$ cat src/rtl/cpu_pkg.sv
// ============================================================================
// Module : cpu_pkg
// Shared datapath sizing and register-file constants for the CPU pipeline.
// Rev    : 1.0 - initial release
// ============================================================================
`default_nettype none

package cpu_pkg;

  localparam int DATA_W   = 32;
  localparam int ADDR_W   = 5;
  localparam int NUM_REGS = 32;

  localparam logic [ADDR_W-1:0] ZERO_REG = '0;

endpackage

`default_nettype wire

$ cat src/rtl/regfile_bank.sv
// ============================================================================
// Module : regfile_bank
// Register storage with asynchronous clear, one guarded write port and two
// raw combinational read ports. Index 0 always reads as zero.
// Rev    : 1.0 - initial release
// ============================================================================
`default_nettype none

module regfile_bank #(
  parameter int DATA_W = cpu_pkg::DATA_W,
  parameter int ADDR_W = cpu_pkg::ADDR_W
) (
  input  logic              clock,
  input  logic              resetn,
  input  logic              i_we,
  input  logic [ADDR_W-1:0] i_waddr,
  input  logic [DATA_W-1:0] i_wdata,
  input  logic [ADDR_W-1:0] i_raddr_a,
  input  logic [ADDR_W-1:0] i_raddr_b,
  output logic [DATA_W-1:0] o_rdata_a,
  output logic [DATA_W-1:0] o_rdata_b
);

  import cpu_pkg::*;

  localparam int NREGS = 2 ** ADDR_W;

  localparam logic [ADDR_W-1:0] c_zero_idx = ADDR_W'(ZERO_REG);

  logic [DATA_W-1:0] r_regs [NREGS];
  logic              w_wr_ok;

  assign w_wr_ok = i_we && (i_waddr != c_zero_idx);

  always_ff @(posedge clock or negedge resetn) begin
    if (!resetn) begin
      for (int i = 0; i < NREGS; i++) begin
        r_regs[i] <= '0;
      end
    end else if (w_wr_ok) begin
      r_regs[i_waddr] <= i_wdata;
    end
  end

  // Explicit zero on index 0 keeps r0 hardwired even if storage were disturbed.
  assign o_rdata_a = (i_raddr_a == c_zero_idx) ? '0 : r_regs[i_raddr_a];
  assign o_rdata_b = (i_raddr_b == c_zero_idx) ? '0 : r_regs[i_raddr_b];

endmodule

`default_nettype wire

$ cat src/rtl/wb_regfile.sv
// ============================================================================
// Module : wb_regfile
// Writeback stage: source mux, commit to the register file and a committed
// write counter. Optional write-through bypass: WB_REGFILE_BYPASS_EN.
// Rev    : 1.0 - initial release
// ============================================================================
`default_nettype none

module wb_regfile #(
  parameter int DATA_W = cpu_pkg::DATA_W,
  parameter int ADDR_W = cpu_pkg::ADDR_W,
  parameter int CNT_W  = 32
) (
  input  logic              clock,
  input  logic              resetn,
  input  logic              wwreg,
  input  logic              wm2reg,
  input  logic [ADDR_W-1:0] wdestReg,
  input  logic [DATA_W-1:0] wr,
  input  logic [DATA_W-1:0] wdo,
  input  logic [ADDR_W-1:0] rs,
  input  logic [ADDR_W-1:0] rt,
  output logic [DATA_W-1:0] qa,
  output logic [DATA_W-1:0] qb,
  output logic [DATA_W-1:0] wbData,
  output logic [CNT_W-1:0]  wbCount
);

  import cpu_pkg::*;

  logic              w_commit;
  logic [DATA_W-1:0] w_raw_a;
  logic [DATA_W-1:0] w_raw_b;
  logic [CNT_W-1:0]  r_count;

  assign wbData   = wm2reg ? wdo : wr;
  assign w_commit = wwreg && (wdestReg != ADDR_W'(ZERO_REG));

  regfile_bank #(
    .DATA_W (DATA_W),
    .ADDR_W (ADDR_W)
  ) u_bank (
    .clock     (clock),
    .resetn    (resetn),
    .i_we      (w_commit),
    .i_waddr   (wdestReg),
    .i_wdata   (wbData),
    .i_raddr_a (rs),
    .i_raddr_b (rt),
    .o_rdata_a (w_raw_a),
    .o_rdata_b (w_raw_b)
  );

`ifdef WB_REGFILE_BYPASS_EN
  // w_commit already excludes index 0, so r0 can never be bypassed.
  assign qa = (w_commit && (rs == wdestReg)) ? wbData : w_raw_a;
  assign qb = (w_commit && (rt == wdestReg)) ? wbData : w_raw_b;
`else
  assign qa = w_raw_a;
  assign qb = w_raw_b;
`endif

  always_ff @(posedge clock or negedge resetn) begin
    if (!resetn) begin
      r_count <= '0;
    end else if (w_commit) begin
      r_count <= r_count + CNT_W'(1);
    end
  end

  assign wbCount = r_count;

endmodule

`default_nettype wire

$ cat config.mk
export PLATFORM = ihp-sg13g2
export DESIGN_NAME = wb_regfile
export DESIGN_NICKNAME = d
export VERILOG_FILES = /design/src/rtl/cpu_pkg.sv /design/src/rtl/regfile_bank.sv /design/src/rtl/wb_regfile.sv
export SDC_FILE = /design/constraint.sdc
export NUM_CORES = 2
export LEC_CHECK = 0
export BUFFER_PORTS_ARGS = -buffer_cell sg13g2_buf_2
export CORE_ASPECT_RATIO = 1.5
export CORE_MARGIN = 30
export CORE_UTILIZATION = 30
export CTS_CLUSTER_DIAMETER = 50
export DETAILED_ROUTE_END_ITERATION = 7
export PLACE_DENSITY = 0.56
export SKIP_LAST_GASP = 1
export SLEW_MARGIN = 20
export SYNTH_ARGS = -nofsm -noshare
export SYNTH_HDL_FRONTEND = slang
export SYNTH_SLANG_ARGS = --single-unit
$ cat constraint.sdc
create_clock -name clock -period 2.35 [get_ports clock]
set_input_delay 0.1175 -clock clock [delete_from_list [all_inputs] [get_ports clock]]
set_output_delay 0.1175 -clock clock [all_outputs]
set_load 0.005 [all_outputs]
==> impl_results.md <==
- Metal4 wire length: 15580 um
- Clock Tree Buf Depth: 4
- Post-route cell area: 0.1152 mm^2
- CTS tree: done
- Crit end category: output pin
- Initial antenna violation count: 10
- RD Place Congestion: 0.4980
- Syn Nets: 5042
- Worst-Skew Late Latency: 0.43 ns
- Routed Antenna Nets: 0
- Post-placement cell area: 0.1056 mm^2
- Largest cells by area after synthesis: dfrbpq_1 49%, mux4_1 17%, a21oi_1 7.6%, nor2_1 6.2%, mux2_1 4.3%
- Post-CTS Setup Bufs: 0
- Post-Syn Instances: 4959
- Port buffer count: 210
- DP HPWL: 221400 um
- Seq cells post-synth: 1024
- Number of H-tree levels: 5
- CP Data Required Time: 2.23 ns
- Top Ports: 211
- Tmin final: 1.931 ns
- Total congestion overflow: 0
- Final Util: 34.14%
- Largest net degree at the start of global routing: 17
- Clock slew at reported path FFs: 0.02 ns
- Crit-path cells: buf_2, nor2b_1, buf_1, a22oi_1, o21ai_1, a22oi_1, nand2_1, buf_2
- Peak supply drop: 9.249 mV
- Routed len/inst: 47.58 um
- Fin. max-slew vios: 0
- DR vias: 44.96k
- Setup-failing EPs final: 0
- Share of layout cells above drive strength 1: 12.42%
- Iter 0 DRT Violations: 3200
- Die extent in x: 535.4 um
- WL Metal2: 145800 um
- Worst-margin pin slew: 0.7375 ns
- Cell area power density: 495.6 mW/mm^2
- CP max FO: 8
- Final wirelength: 281400 um
- Register area share after synthesis: 49.32%
- # fillers: 21.06k
- FMAX: 0.5180 GHz
- First-pass GRT wire length: 394300 um
- Critical Path AT: 1.81 ns
- Outcome: complete, but fails checks
- Initial Utilization: 30.15%
- TritonCTS Buffers: 187
- Max_cap viols: 0
- Area growth syn-to-layout: 13.22%
- Tap Count: 0
- Fin Clk Skew: 0.01085 ns
- Worst hold slack: 0.09706 ns
- RSZ-0062 raised after global routing: no
- Crit path max-delay cell type: nor2b_1
- Synth cell types: 34
- Final nets: 5949
- Root Driver: buf_16
- Rows: 188
- Slew HR: 70.59%
- Cell taking the most area after synthesis: dfrbpq_1
- Setup CP Type: in2out
- Total GRT Usage: 8.532%
- DRC: 0
- Core Footprint: 0.3374 mm^2
- Worst setup SP type: input pin
- Vias in the first global route: 44.38k
- Worst path max stage delay: 0.39 ns
- Violated checks: max-fanout violations
- Synth Area per Inst: 20.51 um^2
- Post-Syn Area: 0.1017 mm^2
- Die area: 0.4140 mm^2
- Pleak: 14.70 uW
- Pre-antenna DRT Iters: 5
- Post-synth top area share: 49.32%
- Final Hold Viols: 0
- Yosys warns: 1
- Period utilization: 82.16%
- Die Y-Extent: 773.2 um
- Vias per cell: 7.603
- Max-fanout violation count: 2
- Metal3 WL: 119700 um
- Hold Path Class: in2reg
- TNS Setup: 0 ns
- CTS Sinks: 1024
[synth_stat cells]
| cell | n |
|---|---|
| a21o_1 | 3 |
| a21oi_1 | 857 |
| a221oi_1 | 17 |
| a22oi_1 | 160 |
| and2_1 | 10 |
| and4_1 | 3 |
| buf_1 | 50 |
| buf_16 | 1 |
| buf_2 | 256 |
| buf_4 | 202 |
| buf_8 | 76 |
| dfrbpq_1 | 1024 |
| inv_1 | 46 |
| inv_2 | 2 |
| inv_4 | 1 |
| mux2_1 | 239 |
| mux4_1 | 452 |
| nand2_1 | 294 |
| nand2_2 | 2 |
| nand2b_1 | 5 |
| nand2b_2 | 1 |
| nand3_1 | 17 |
| nand3b_1 | 3 |
| nand4_1 | 11 |
| nor2_1 | 874 |
| nor2_2 | 2 |
| nor2b_1 | 39 |
| nor3_1 | 19 |
| nor3_2 | 10 |
| o21ai_1 | 239 |
| or2_1 | 11 |
| or3_1 | 1 |
| xnor2_1 | 12 |
| xor2_1 | 20 |
[power by group]
part / total, uW / switching [uW] / internal, uW
logic: 7710 / 3630 / 4080
registers: 30700 / 2110 / 28500
clock network: 18700 / 6030 / 12700
total: 57100 / 11800 / 45300
[path summary, 6_finish.rpt]
| kind | depth (start not counted) | slack [ns] | from | endpoint |
|---|---|---|---|---|
| max | 8 | 0.42 | rs[0] | qa[25] |
| min | 4 | 0.1 | wdo[4] | u_bank.r_regs[356] |
| max reg2reg | 5 | 0.70 | wbCount[10] | wbCount[23] |
| min reg2reg | 1 | 0.28 | wbCount[31] | wbCount[31] |
| max in group asynchronous | 6 | 1.08 | resetn | u_bank.r_regs[118] |
| min in group asynchronous | 2 | 0.34 | resetn | wbCount[9] |
[cell type report]
type	count	area, um^2	area share (%)
Timing Repair Buffer	1303	11460	9.947
Clock inverter	26	168.7	0.1465
Antenna cell	4	21.77	0.01891
Inverter	49	275.8	0.2395
Multi-Input combinational cell	3301	43820	38.05
Sequential cell	1024	50160	43.56
Clock buffer	207	9259	8.040
[cells by family after synthesis]
kind of cell    Yosys count  synth area share [%]
mux                     691                 21.20
simple gates           1302                 9.663
xor+xnor                 32                0.4567
flops                  1024                 49.32
compound gates         1276                 11.76
buf+inv                 634                 7.601
[metrics by stage]
stage,std cells,setup slack (ns),total power [uW]
finish,5914,0.4193,57080
global route,5911,0.2308,58780
CTS,5909,0.3470,57030
floorplan,4959,1.227,35460
detailed placement,5670,0.1491,38420
global placement,5670,0.1919,38170
[sequential cells by signal, summed over array words and instances, names as in the netlist]
register	flops
u_bank.r_regs	992
wbCount	32
[layout by cell type (no fill, tap or decap), drive strengths merged]
| master | n |
|---|---|
| nand2b | 6 |
| nand3 | 17 |
| a21oi | 857 |
| nand3b | 3 |
| mux4 | 452 |
| a22oi | 160 |
| a221oi | 17 |
| nor2b | 39 |
| or2 | 11 |
| nand2 | 296 |
| antennanp | 4 |
| o21ai | 239 |
| inv | 75 |
| nand4 | 11 |
| buf | 1503 |
| a21o | 3 |
| xnor2 | 12 |
| and2 | 10 |
| xor2 | 20 |
| mux2 | 239 |
| nor2 | 876 |
| dfrbpq | 1024 |
| or3 | 1 |
| and4 | 3 |
| dlygate4sd3 | 7 |
| nor3 | 29 |
[what timing repair did]
| item | 4_1_cts | 5_1_grt |
|---|---|---|
| hold endpoints to repair | 11 | 3 |
| hold buffers | 6 | 1 |
| gates resized for setup | 0 | 0 |
[per-layer routing]
layer,vias to the layer above,GRT usage (%),part of all wire [%]
Metal1,21030,-,-
Metal3,1467,13.00,43
Metal4,30,0.5675,5.5
Metal5,-,0,0.090
Metal2,22440,21.39,52
[worst max-delay path: cells and delay by family]
kind | cells | cell delay, ns
simple gates | 2 | 0.49
buf+inv | 3 | 0.62
compound gates | 3 | 0.56
Power figures use the tool's default switching activity.
